--- config.mk ---
export PLATFORM = ihp-sg13g2
export DESIGN_NAME = stream_state_accum
export DESIGN_NICKNAME = d
export VERILOG_FILES = /design/src/rtl/stream_state_accum.sv
export SDC_FILE = /design/constraint.sdc
export NUM_CORES = 1
export LEC_CHECK = 0
export ABC_AREA = 1
export ABC_CLOCK_PERIOD_IN_PS = 1600
export BUFFER_PORTS_ARGS = -buffer_cell sg13g2_buf_2
export CAP_MARGIN = 20
export CELL_PAD_IN_SITES_DETAIL_PLACEMENT = 0
export CELL_PAD_IN_SITES_GLOBAL_PLACEMENT = 1
export CORE_AREA = 18 18 81 84
export CTS_CLUSTER_DIAMETER = 80
export DETAILED_ROUTE_END_ITERATION = 8
export DIE_AREA = 0 0 99 102
export GPL_ROUTABILITY_DRIVEN = 0
export PLACE_DENSITY = 0.62
export SYNTH_ARGS = -nofsm -noshare
export SYNTH_HDL_FRONTEND = slang
export SYNTH_SLANG_ARGS = --single-unit
--- constraint.sdc ---
create_clock -name clk -period 1.6 [get_ports clk]
set_input_delay 0 -clock clk [delete_from_list [all_inputs] [get_ports clk]]
set_output_delay 0 -clock clk [all_outputs]
set_load 0.1 [all_outputs]
--- src/rtl/stream_state_accum.sv ---
// Multi-channel running-state accumulator: per-channel XOR/ADD/LOAD updates from a
// command stream, terminated by a sticky FINISH command that only reset clears.
module stream_state_accum #(
  parameter int          W    = 1,
  parameter int          NCH  = 1,
  parameter logic [W-1:0] INIT = '0,
  parameter int          CW   = 8,
  localparam int         CHW  = (NCH > 1) ? $clog2(NCH) : 1
) (
  input  logic           clk,
  input  logic           rst,
  input  logic           in_valid,
  output logic           in_ready,
  input  logic [CHW-1:0] in_ch,
  input  logic [1:0]     in_mode,
  input  logic [W-1:0]   in_data,
  output logic [W-1:0]   out_data,
  output logic           cont,
  output logic           done,
  output logic           err,
  output logic [CW-1:0]  upd_cnt
);

  typedef enum logic {S_RUN, S_DONE} state_t;
  typedef enum logic [1:0] {M_XOR = 2'b00, M_ADD = 2'b01, M_LOAD = 2'b10, M_FINISH = 2'b11} mode_t;

  state_t       state;
  mode_t        mode;
  logic [W-1:0] st [NCH];
  logic         ch_ok;
  logic         accept;

  assign mode   = mode_t'(in_mode);
  assign ch_ok  = (32'(in_ch) < NCH);
  assign accept = in_valid & in_ready;

  // Pre-update view of the addressed channel; out-of-range channels read as zero.
  always_comb begin
    out_data = '0;
    if (ch_ok) out_data = st[in_ch];
  end

  // NOTE: the state array is reset like any other register because INIT is
  // architectural state that consumers read straight out of reset.
  always_ff @(posedge clk or posedge rst) begin
    if (rst) begin
      state    <= S_RUN;
      in_ready <= 1'b1;
      done     <= 1'b0;
      cont     <= 1'b1;
      err      <= 1'b0;
      upd_cnt  <= '0;
      for (int i = 0; i < NCH; i++) st[i] <= INIT;
    end else begin
      err <= 1'b0;
      if (accept) begin
        if (mode == M_FINISH) begin
          state    <= S_DONE;
          in_ready <= 1'b0;
          done     <= 1'b1;
          cont     <= 1'b0;
        end else if (!ch_ok) begin
          err <= 1'b1;
        end else begin
          case (mode)
            M_XOR:   st[in_ch] <= st[in_ch] ^ in_data;
            M_ADD:   st[in_ch] <= st[in_ch] + in_data;
            M_LOAD:  st[in_ch] <= in_data;
            default: ;
          endcase
          if (upd_cnt != '1) upd_cnt <= upd_cnt + CW'(1);
        end
      end
    end
  end

endmodule
# After elaboration in Yosys (flattened, before gate mapping)
# Index checks and enable logic that the tools add are counted.
[totals] reg_bits=12 out_inout_bits=13 input_bits=7 elab_cells=33
[classes] n_reduce_logical=6 magnitude_cmp=3 n_mux=10 addsub=2 bitwise=3 eq_ne=4
[ops] operator="8-bit by 1-bit adder with 8-bit output, second input constant" n=1
[ops] operator="8-bit != test, second input constant" n=1
[ops] operator="4-bit AND reduction" n=2
[ops] operator="1-bit two-way mux" n=6
[ops] operator="2-bit == test, second input constant" n=2
[ops] operator="1-bit bitwise mux" n=3
[ops] operator="1-bit one-hot mux with 3 select lines" n=1
[ops] operator="3-bit nonzero test" n=1
[ops] operator="2-bit by 1-bit == test with 1-bit output, second input constant" n=1
[ops] operator="2-bit zero test" n=1
[ops] operator="1-bit < comparator, second input constant" n=2
[ops] operator="2-bit AND reduction" n=1
[ops] operator="1-bit adder" n=1
[ops] operator="1-bit bitwise AND" n=1
[ops] operator="1-bit greater-or-equal comparator, second input constant" n=1
[ops] operator="1-bit logical AND" n=1
[ops] operator="1-bit inverter" n=1
[ops] operator="1-bit bitwise XOR" n=1

# Depth between registers and ports, before layout
# Gate-level depths: netlist of the first run.
[logic_depth] depth_word=5 ltp_mapped=7 mapped_depth_nobuf=6

# Worst setup path after synthesis of the first run
# No wires, ideal clock.
[synth_path] path_kind="reg2reg" start="reg upd_cnt[0]" end="reg upd_cnt[5]" path_buffers=0 t_required_ns=1.481 period_less_slack_ns=1.530 setup_ns=0.119 t_arrival_ns=1.411 path_slack_ns=0.070 path_stages_with_launch=7 path_cell_list="dfrbpq_1 nand3_1 nor3_2 nand4_1 nand2_2 nand2_1 nand2_1"
[synth_between] elab_chain_len=2 word_cells_on_any_way=3 classes_between="1 x add/sub; 1 x eq/ne; 1 x reduce/logical"
[synth_lines] item="start: declaration" line_no="21" rtl="output logic [CW-1:0] upd_cnt"
[synth_lines] item="start signal: assignment" line_no="71" rtl="if (upd_cnt != '1) upd_cnt <= upd_cnt + CW'(1);"
[synth_lines] item="parallel branches: the longest is 2 deep, another holds 8-bit by 1-bit adder with 8-bit output"
# Several ways; the timed one is not identified.
# A chain may end at the register's enable or synchronous reset.

# Final worst setup path of the first run
[layout_path] start="reg upd_cnt[0]" end="reg upd_cnt[0]"
# Same word-level chain as after synthesis.

==> metrics.txt, run 1 <==
number of DRC markers in iteration 0=53; row count=17; Critical Path Sink Type=flop; fin util=around 32%; Core Area=roughly 4000 µm²; syn nets=74; Distinct cells, synth=16; setup repair bufs after CTS=0; Die H=102 µm; max-fanout violation count=0; # resized after CTS=0; port bufs=19; initial antenna violation count=0; Total Wirelength=roughly 1900 µm; RSZ-0062 raised after global routing=no; final number of max-transition violations=0; WL/cell=20.9 µm; Max VDD drop=1900 µV; Net Switching=roughly 0.069 mW; max_slew headroom=88.5%; Longest Clk Path Bufs=2; Critical Path Fanout Max=6; Pleak=around 170 nW; final setup vio count=0; post-synthesis sequential area ratio=55.4%; number of global-route vias before repair=a little under 500; Worst-Skew Late Latency=0.17 ns; worst min path class=input port to flop; internal power=0.435 mW; Worst Tran Pin Value=around 0.29 ns; post-synthesis compound-gate area fraction=2.56%; CTS sink cnt=12; Total GRT Usage=2.92%; die area=10100 µm²; Final Net Count=100; H-tree Lvls=1; fin crit period=1.28 ns; CP Launch Type=flop; Hold Violations, Final=0; max cap viols=0; Synth Cell Area=between 1000 and 1500 µm²; Flop pwr share=between 70 and 80%; worst clock skew=0.00595 ns; Metal4 WL=19 µm; Routed Antenna Nets=0; CTS root buffer=buf_2; register bit count reported by yosys=12; WL Metal2=986 µm; cell count after synthesis=67; DR pass1 iterations=4; CTS buffer count=3; share of synthesized cell area in and, or, nand and nor gates=29.7%; I/O pins=20; Vias per Instance=5.25; Initial Util=26.5%; die width=99 µm; Antenna diodes=0; Reg clk slew, reported paths=roughly 0.07 ns; Fin Setup TNS=0 ns; tap cells=0; xor-xnor portion of the synthesized cell area=6.84%; main combinational cell family by area after synthesis=simple AND/OR/NAND/NOR gates; status=complete, no violations; Syn Area/Cell=~16 µm²; PD cells=393 nW/µm²; clock power share=19.0%; Hold Slack=0.0102 ns; post-synthesis mux area share=0%; Sw Ratio=13.7%; Worst Path Required=1.65 ns; detailed-route via count=478; # DRC=0; Area Growth Syn to Fin=21.0%; share of layout cells above drive strength 1=between 20% and 30%; DR WL Metal3=899 µm; Synthesis Warnings=1; Setup CP Type=flop to flop; global-route wire length before repair=3160 µm; GRT overflow=0; Final Cycle Share=between 70% and 80%; largest net degree at the start of global routing=9; HPWL after detailed placement=1530 µm; CP arrival=1.33 ns; Max Clk Rate=783 MHz; TritonCTS clock tree=done; combinational share of power=3.6%; Final Power=0.505 mW
## path summary, 6_finish.rpt
path | start | end | slack (ns) | cells past startpoint
max in group asynchronous | rst | done$_DFFE_PP0P_ | 1.17 | 3
worst max-delay path | upd_cnt[0]$_DFFE_PP0P_ | upd_cnt[0]$_DFFE_PP0P_ | 0.32 | 6
min in group asynchronous | rst | upd_cnt[4]$_DFFE_PP0P_ | 0.15 | 2
worst min register to register | done$_DFFE_PP0P_ | done$_DFFE_PP0P_ | 0.29 | 1
worst max register to register | upd_cnt[0]$_DFFE_PP0P_ | upd_cnt[0]$_DFFE_PP0P_ | 0.32 | 6
worst min-delay path | in_valid | err$_DFF_PP0_ | 0.01 | 3
## worst max-delay path, stage by stage, from the launching register on
cell and delay (ns):
dfrbpq_1 0.25, nand3_1 0.20, nor3_2 0.17, nand4_1 0.30
nand2_2 0.14, nand2_1 0.07, nand2_1 0.03
## registers in the layout, summed over array words and instances (netlist names)
register  cells
st            1
upd_cnt       8
err           1
cont          1
done          1
## layout by cell type, fill, tap and decap left out, types with 3 or more instances in the layout
cell,n
buf_2,22
nand2_1,15
dfrbpq_1,12
nand3_1,10
inv_1,8
nor2_1,3
a21oi_1,3
xnor2_1,3
buf_1,3
## cell usage after synthesis
cell type  number  area share (%)
nor3_2          1             1.5
nand2_2         1             1.0
nor3_1          1            0.85
a21oi_1         3             2.6
nand3_1        10             8.5
nand2_1        15              10
nand4_1         2             2.1
dfrbpq_1       12              55
or2_1           1            0.85
xor2_1          2             2.7
buf_1           2             1.4
inv_1           8             4.1
xnor2_1         3             4.1
nor2b_1         2             1.7
nand2b_1        1            0.85
nor2_1          3             2.1
## metal layers
metal   part of all wire [%]  vias up  track usage, %
Metal1                     -      273               -
Metal2                    52      196            7.29
Metal3                    47        9            4.65
Metal4                   1.0        0               0
Metal5                     0        -               0
## cell type report
class,instances,area [µm²]
Multi-Input combinational cell,45,415
Fill cell,280,2730
Sequential cell,12,588
Timing Repair Buffer,23,210
Inverter,8,43.5
Clock buffer,3,27.2
## logic make-up (layout without fill, tap and decap cells)
| group | after synthesis | after routing |
|---|---|---|
| simple gates | 37 | 37 |
| buf+inv | 10 | 34 |
| flops | 12 | 12 |
| compound gates | 3 | 3 |
| xor+xnor | 5 | 5 |
## through the flow
| stage | instances | area [µm²] | setup slack (ns) |
|---|---|---|---|
| 5_1_grt | 91 | 1280 | 0.115 |
| 4_1_cts | 91 | 1280 | 0.315 |
| 3_3_place_gp | 87 | 1240 | 0.358 |
| 3_5_place_dp | 87 | 1240 | 0.346 |
| 2_1_floorplan | 67 | 1060 | 0.0697 |
| 6_report | 91 | 1280 | 0.322 |
## power groups by stage
stage,clock [mW],combinational (mW),sequential (mW)
after CTS,0.100,0.0183,0.390
after global placement,0,0.0168,0.398
after detailed placement,0,0.0168,0.398
final,0.0959,0.0180,0.391
after floorplan,0,0.00836,0.398
after global routing,0.111,0.0195,0.389
## what timing repair did
action / in CTS / in global routing
setup endpoints to repair: 0 / 0
hold buffers: 1 / 0
endpoints found under the hold margin: 1 / 0
Note: power is estimated with default switching activity, not from simulation.
==> run 2, diff against run 1 <==
--- a/config.mk
+++ b/config.mk
@@ -5,8 +5,8 @@
 export SDC_FILE = /design/constraint.sdc
 export NUM_CORES = 1
 export LEC_CHECK = 0
-export ABC_AREA = 1
-export ABC_CLOCK_PERIOD_IN_PS = 1600
+export ABC_AREA = 0
+export ABC_CLOCK_PERIOD_IN_PS = 1100
 export BUFFER_PORTS_ARGS = -buffer_cell sg13g2_buf_2
 export CAP_MARGIN = 20
 export CELL_PAD_IN_SITES_DETAIL_PLACEMENT = 0
==> constraint.sdc (replaced) <==
create_clock -name clk -period 1.1 [get_ports clk]
set_input_delay 0 -clock clk [delete_from_list [all_inputs] [get_ports clk]]
set_output_delay 0 -clock clk [all_outputs]
set_load 0.1 [all_outputs]
==> run 2 against run 1 <==
  * Maximum frequency up 33%
  * Core utilization up 0.41 points
  * Critical path depth down 2
  * Hold slack better by 0.0065 ns
  * Setup slack worse by 0.19 ns
  * Count of clock-buffer cells in the layout up 1
  * Die area unchanged
  * Critical endpoint is now upd_cnt[1]$_DFFE_PP0P_
  * Highest routed layer unchanged
==> metrics.txt, run 2 <==
top_reg_cell synth=dfrbpq_1; Die H=102 µm (unchanged); share of Yosys cell area claimed by the top area cell type=55.5% (+0.095 points); Core Area=4010 µm² (unchanged); Final Power=1.24 mW (+150%); Synthesis Warnings=1 (unchanged); delay-heaviest family, CP=simple AND/OR/NAND/NOR gates; DR WL Metal3=847 µm (-5.8%); CTS buffer count=3 (unchanged); fin crit period=0.963 ns (-0.314 ns); number of DRC markers in iteration 0=32 (-40%); largest net degree at the start of global routing=8 (-1); detailed-route via count=461 (-3.6%); Final Cycle Share=87.6% (+7.7 points); Crit-path slowest cell=dfrbpq_1; # resized after CTS=0 (unchanged); worst flop-to-flop path startpoint=cont$_DFFE_PP1P_; CP Launch Type=flop; Longest Clk Path Bufs=2 (unchanged); H-tree Lvls=1 (unchanged); WP depth=4 (-2); Fin Setup TNS=0 ns (unchanged); final number of max-transition violations=0 (unchanged); Initial Util=26.4% (-0.045 points); Final WS setup=0.137 ns (-0.186 ns); Worst setup endpoint=upd_cnt[1]$_DFFE_PP0P_; Setup CP Type=flop to flop; most common cell after layout, fill and taps aside=buf_2; port bufs=19 (unchanged); share of layout cells above drive strength 1=41.5% (+15 points); RSZ-0062 raised after global routing=no; max reg flops=8 (unchanged); crit path launch=cont$_DFFE_PP1P_; max-fanout violation count=0 (unchanged); Critical Path Fanout Max=5 (-1); Antenna diodes=0 (unchanged); Hold Violations, Final=0 (unchanged); Critical Path Sink Type=flop; Routed Antenna Nets=0 (unchanged); syn nets=64 (-14%); Fillers=266 (-5.0%); Register Area=599 µm² (+1.9%); Vias per Instance=5.62 (+7.0%); Buf/Inv on CP=0 (unchanged); # DRC=0 (unchanged); Metal3 Use GR=4.91% (+0.26 points); cell taking the most area after synthesis=dfrbpq_1; Max VDD drop=5410 µV (+180%); die width=99 µm (unchanged); GRT Max-Usage Layer=Metal2; final setup vio count=0 (unchanged); Pleak=175 nW (+1.1%); initial antenna violation count=0 (unchanged); Worst-Skew Late Latency=0.17 ns (about the same); Synth Cell Area=1060 µm² (-0.17%); Reg-to-Reg End=upd_cnt[1]$_DFFE_PP0P_; Syn Area/Cell=18.6 µm² (+17%); Max Clk Rate=1040 MHz (+33%); post-synthesis sequential area ratio=55.5% (+0.095 points); die area=10100 µm² (unchanged); PD cells=952 nW/µm² (+140%); DR pass1 iterations=2 (-2); max cap viols=0 (unchanged); worst hold stages=3 (unchanged); Total GRT Usage=2.90% (-0.021 points); Final Net Count=90 (-10%); post-synthesis compound-gate area fraction=9.59% (+7.0 points); xor-xnor portion of the synthesized cell area=1.37% (-5.5 points); worst clock skew=0.00801 ns (+0.00206 ns); cell with the most instances after synthesis=dfrbpq_1; Largest Register=upd_cnt; GRT overflow=0 (unchanged); pre-CTS setup slack=0.166 ns (-0.180 ns); worst min path class=input port to flop; multi-input logic area=432 µm² (+3.9%); GR Util Metal2=6.86% (-0.42 points); WL/cell=23.1 µm (+11%); HPWL after detailed placement=1520 µm (-0.27%); register bit count reported by yosys=12 (unchanged); number of global-route vias before repair=522 (+8.1%); CTS sink cnt=12 (unchanged); WL Metal2=1040 µm (+5.9%); Metal4 WL=6 µm (-68%); status=complete, no violations; max_slew headroom=91.4% (+2.8 points); setup slack, reg-to-reg=0.14 ns (-0.19 ns); CP arrival=1.01 ns (-0.32 ns); largest cells by area after synthesis=dfrbpq_1, mux2_1, a21o_1; main combinational cell family by area after synthesis=simple AND/OR/NAND/NOR gates; Distinct cells, synth=22 (+6); Reg clk slew, reported paths=0.07 ns (about the same); Worst Reg2Reg Path Length in Cells=4 (-2); share of synthesized cell area in and, or, nand and nor gates=22.8% (-7.0 points); I/O pins=20 (unchanged); top cells by count, synth=dfrbpq_1, inv_1, a21oi_1, nand3_1, nor3_1; Worst Tran Pin Value=0.216 ns (-0.0714 ns); Area Growth Syn to Fin=22.8%; tap cells=0 (unchanged); cell count after synthesis=57 (-15%); row count=17 (unchanged); CTS root buffer=buf_2; Metal4 usage=0% (unchanged); TritonCTS clock tree=done; Critical Path, Cell by Cell=nand2b_2, or3_2, nor3_1, xor2_1; post-synthesis mux area share=7.02% (+7.0 points); Worst Path Required=1.14 ns (-0.51 ns); commonest non-fill, non-tap cells in the layout=buf_2, inv_1, dfrbpq_1, dfrbpq_2; slowest stage delay, CP=0.20 ns (-0.10 ns); Total Wirelength=1900 µm (-0.37%); global-route wire length before repair=3050 µm (-3.6%)
run 2: cell count changes after synthesis, sizes merged, moves of 2 or more:
cell    previous run  this run
nor2               3         1
nand2             16         3
nand3             10         4
inv                8         6
nand2b             1         3
xnor2              3         0
mux2               0         4
nor3               2         5
o21ai              0         3
a21o               0         3
run 2: cell type report:
class                   count  area share, %
multi-input cells          38           33.2
inverters                   6           2.51
clock buffers               4           2.65
flip-flops and latches     12           46.0
repair buffers             22           15.6
run 2: layer usage:
layer,share of wire (%),vias to the layer above
Metal1,-,255
Metal2,55,204
Metal3,45,2
Metal4,0.32,0
Metal5,0,-
run 2: timing repair:
action,in CTS,in global routing
hold endpoints to repair,0,1
hold buffers,0,1
setup buffers,0,0
run 2: worst reg2reg max path: stages, from the launching register on:
cell      delay (ns)
dfrbpq_1        0.20
nand2b_2        0.14
or3_2           0.20
nor3_1          0.17
xor2_1          0.13
run 2: power breakdown:
| group | switching, mW | internal [mW] | total (mW) |
|---|---|---|---|
| combinational | 0.275 | 0.0779 | 0.353 |
| sequential | 0.0505 | 0.682 | 0.733 |
| clock | 0.0882 | 0.0647 | 0.153 |
| total | 0.414 | 0.825 | 1.24 |
run 2: worst min-delay path by stage:
| stage | from | endpoint | slack, ns |
|---|---|---|---|
| 2_1_floorplan | in_ch | err$_DFF_PP0_ | 0.09 |
| 3_3_place_gp | in_ch | err$_DFF_PP0_ | 0.20 |
| 3_5_place_dp | in_ch | err$_DFF_PP0_ | 0.20 |
| 4_1_cts | in_ch | err$_DFF_PP0_ | 0.006 |
| 5_1_grt | in_valid | err$_DFF_PP0_ | 0.006 |
| 6_report | in_valid | err$_DFF_PP0_ | 0.02 |
run 2: kinds of logic (layout without fill, tap and decap cells):
group / count (synthesis) / after routing
muxes: 4 / 4
and+or+nand+nor: 23 / 23
DFF: 12 / 12
buffers and inverters: 7 / 32
xor gates and xnor gates: 1 / 1
AOI/OAI and AO/OA: 10 / 10
run 2: per-stage QoR:
step,cell area (µm²),hold WS (ns),cells,util [%]
finish,1300,0.0167,82,32.4
global route,1300,0.00598,82,32.4
CTS,1280,0.00594,81,32.0
detailed placement,1250,0.196,77,31.2
global placement,1250,0.196,77,31.2
floorplan,1070,0.0872,57,-
==> run 3, diff against run 2 <==
--- a/config.mk
+++ b/config.mk
@@ -5,7 +5,7 @@
 export SDC_FILE = /design/constraint.sdc
 export NUM_CORES = 1
 export LEC_CHECK = 0
-export ABC_AREA = 0
+export ABC_AREA = 1
 export ABC_CLOCK_PERIOD_IN_PS = 1100
 export BUFFER_PORTS_ARGS = -buffer_cell sg13g2_buf_2
 export CAP_MARGIN = 20
@@ -16,7 +16,7 @@
 export DETAILED_ROUTE_END_ITERATION = 8
 export DIE_AREA = 0 0 99 102
 export GPL_ROUTABILITY_DRIVEN = 0
-export PLACE_DENSITY = 0.62
+export PLACE_DENSITY = 0.64
 export SYNTH_ARGS = -nofsm -noshare
 export SYNTH_HDL_FRONTEND = slang
 export SYNTH_SLANG_ARGS = --single-unit
==> run 3 against run 2 <==
  * Count of clock-buffer cells in the layout unchanged
  * Setup slack got worse by 0.021 ns
  * Sequential cell count did not move
  * Die area did not move
  * Register-to-register slack got worse by 0.02 ns
  * Clock power hardly changed
  * Global-route usage rose by 0.094 points
  * Critical path type unchanged
  * Largest power group unchanged
==> metrics.txt, run 3 (same netlist as run 1, synthesis figures left out) <==
status=complete, no violations; most used cell, CP=nand2_1; Worst-Skew Late Latency=0.17 ns (about the same); initial antenna violation count=0 (unchanged); Max Clk Rate=1020 MHz (-2.1%); Fillers=283 (+6.4%); Total Wirelength=1930 µm (+1.8%); I/O pins=20 (unchanged); Critical Path Fanout Max=7 (+2); Final Net Count=103 (+14%); number of global-route vias before repair=513 (-1.7%); TritonCTS clock tree=done; most common cell after layout, fill and taps aside=buf_2; max-fanout violation count=0 (unchanged); WL/cell=20.3 µm (-12%); # DRC=0 (unchanged); Max VDD drop=8070 µV (+49%); Initial Util=26.5% (+0.045 points); global-route wire length before repair=3130 µm (+2.9%); GRT overflow=0 (unchanged); row count=17 (unchanged); share of layout cells above drive strength 1=33.7% (-7.8 points); Total GRT Usage=2.99% (+0.094 points); fin util=33.8% (+1.3 points); Placed Cells=89 (+16%); number of DRC markers in iteration 0=31 (-3.1%); slowest stage delay, CP=0.23 ns (+0.03 ns); tap cells=0 (unchanged); CP Launch Type=flop; HPWL after detailed placement=1570 µm (+3.2%); Hold Violations, Final=0 (unchanged); Die H=102 µm (unchanged); Crit-path slowest cell=dfrbpq_2; die area=10100 µm² (unchanged); largest net degree at the start of global routing=9 (+1); worst clock skew=0.00645 ns (-0.00157 ns); DR pass1 iterations=4 (+2); placed cell area=1280 µm² (+2.6%); Reg clk slew, reported paths=0.07 ns (about the same); final number of max-transition violations=0 (unchanged); Final Cycle Share=89.5% (+1.9 points); worst min path class=input port to flop; max cap viols=0 (unchanged); Setup CP Type=flop to flop; detailed-route via count=476 (+3.3%); Finished Cell Area=1350 µm² (+4.0%); Fin Setup TNS=0 ns (unchanged); Area Growth Syn to Fin=27.5%; Worst Tran Pin Value=0.232 ns (+0.0156 ns); WL Metal2=1050 µm (+0.86%); final setup vio count=0 (unchanged); Metal4 WL=4 µm (-33%); Core Area=4010 µm² (unchanged); DR WL Metal3=875 µm (+3.3%); RSZ-0062 raised after global routing=no; CTS buffer count=3 (unchanged); Final Instance Count excl. Fillers=95 (+16%); Critical Path Sink Type=flop; CTS sink cnt=12 (unchanged); H-tree Lvls=1 (unchanged); Worst Path Required=1.15 ns (about the same); Pleak=169 nW (-3.8%); Largest Register=upd_cnt; Buf/Inv on CP=1 (+1); Routed Antenna Nets=0 (unchanged); port bufs=19 (unchanged); PD cells=553 nW/µm² (-42%); die width=99 µm (unchanged); Antenna diodes=0 (unchanged); Critical Path, Cell by Cell=nand3_1, nor3_2, nand4_1, buf_1, nand2_2, nand2_1, nand2_1; Longest Clk Path Bufs=2 (unchanged); max_slew headroom=90.7% (-0.62 points); delay-heaviest family, CP=simple AND/OR/NAND/NOR gates; CP arrival=1.03 ns (+0.02 ns); Vias per Instance=5.01 (-11%); CTS root buffer=buf_2; commonest non-fill, non-tap cells in the layout=buf_2, nand2_1, nand3_1, inv_1, dfrbpq_1; max reg flops=8 (unchanged); fin crit period=0.984 ns (+0.0211 ns); Final Power=0.749 mW (-40%)
==> run 3: power by group <==
part / switching [mW] / total (mW) / internal, mW
registers: 0 / 0.569 / 0.569
logic: 0.0166 / 0.0286 / 0.0120
clock network: 0.0860 / 0.151 / 0.0647
==> run 3: cell type report <==
cell class	instances	area, µm²	area share [%]
Multi-Input combinational cell	45	419	31.0
Clock buffer	4	34.5	2.55
Timing Repair Buffer	26	258	19.0
Sequential cell	12	597	44.1
Inverter	8	45.4	3.35
==> run 3: path summary, 6_finish.rpt <==
| path | cells past startpoint | to | slack [ns] | from |
|---|---|---|---|---|
| max | 7 | upd_cnt[1]$_DFFE_PP0P_ | 0.12 | upd_cnt[0]$_DFFE_PP0P_ |
| min | 3 | cont$_DFFE_PP1P_ | 0.02 | in_valid |
| max reg2reg | 7 | upd_cnt[1]$_DFFE_PP0P_ | 0.12 | upd_cnt[0]$_DFFE_PP0P_ |
| min reg2reg | 1 | done$_DFFE_PP0P_ | 0.29 | done$_DFFE_PP0P_ |
| max in group asynchronous | 3 | upd_cnt[1]$_DFFE_PP0P_ | 0.68 | rst |
| min in group asynchronous | 2 | upd_cnt[2]$_DFFE_PP0P_ | 0.12 | rst |
==> run 3: through the flow <==
step                hold WS, ns  setup slack, ns
finish                   0.0167            0.116
global route            0.00234           0.0201
CTS                     0.00605           0.0949
detailed placement        0.181            0.130
global placement          0.168            0.134
floorplan                0.0895           -0.215
==> run 3: routing by layer <==
layer / vias to the layer above / global-route usage [%] / part of all wire [%]
Metal5: - / 0 / 0
Metal4: 0 / 0 / 0.21
Metal3: 2 / 4.98 / 45
Metal2: 196 / 7.19 / 55
Metal1: 278 / - / -
==> run 3: repair_timing <==
item | CTS | global route
setup endpoints to repair | 0 | 1
endpoints found under the hold margin | 1 | 1
hold buffers | 1 | 1
setup buffers | 0 | 0
gates resized for setup | 0 | 1
==> run 3: worst register-to-register path, delay by kind of cell (launching register included) <==
kind / cells / stage delay, ns
AND/OR/NAND/NOR: 6 / 0.50
buffers and inverters: 1 / 0.15
flip-flops: 1 / 0.23
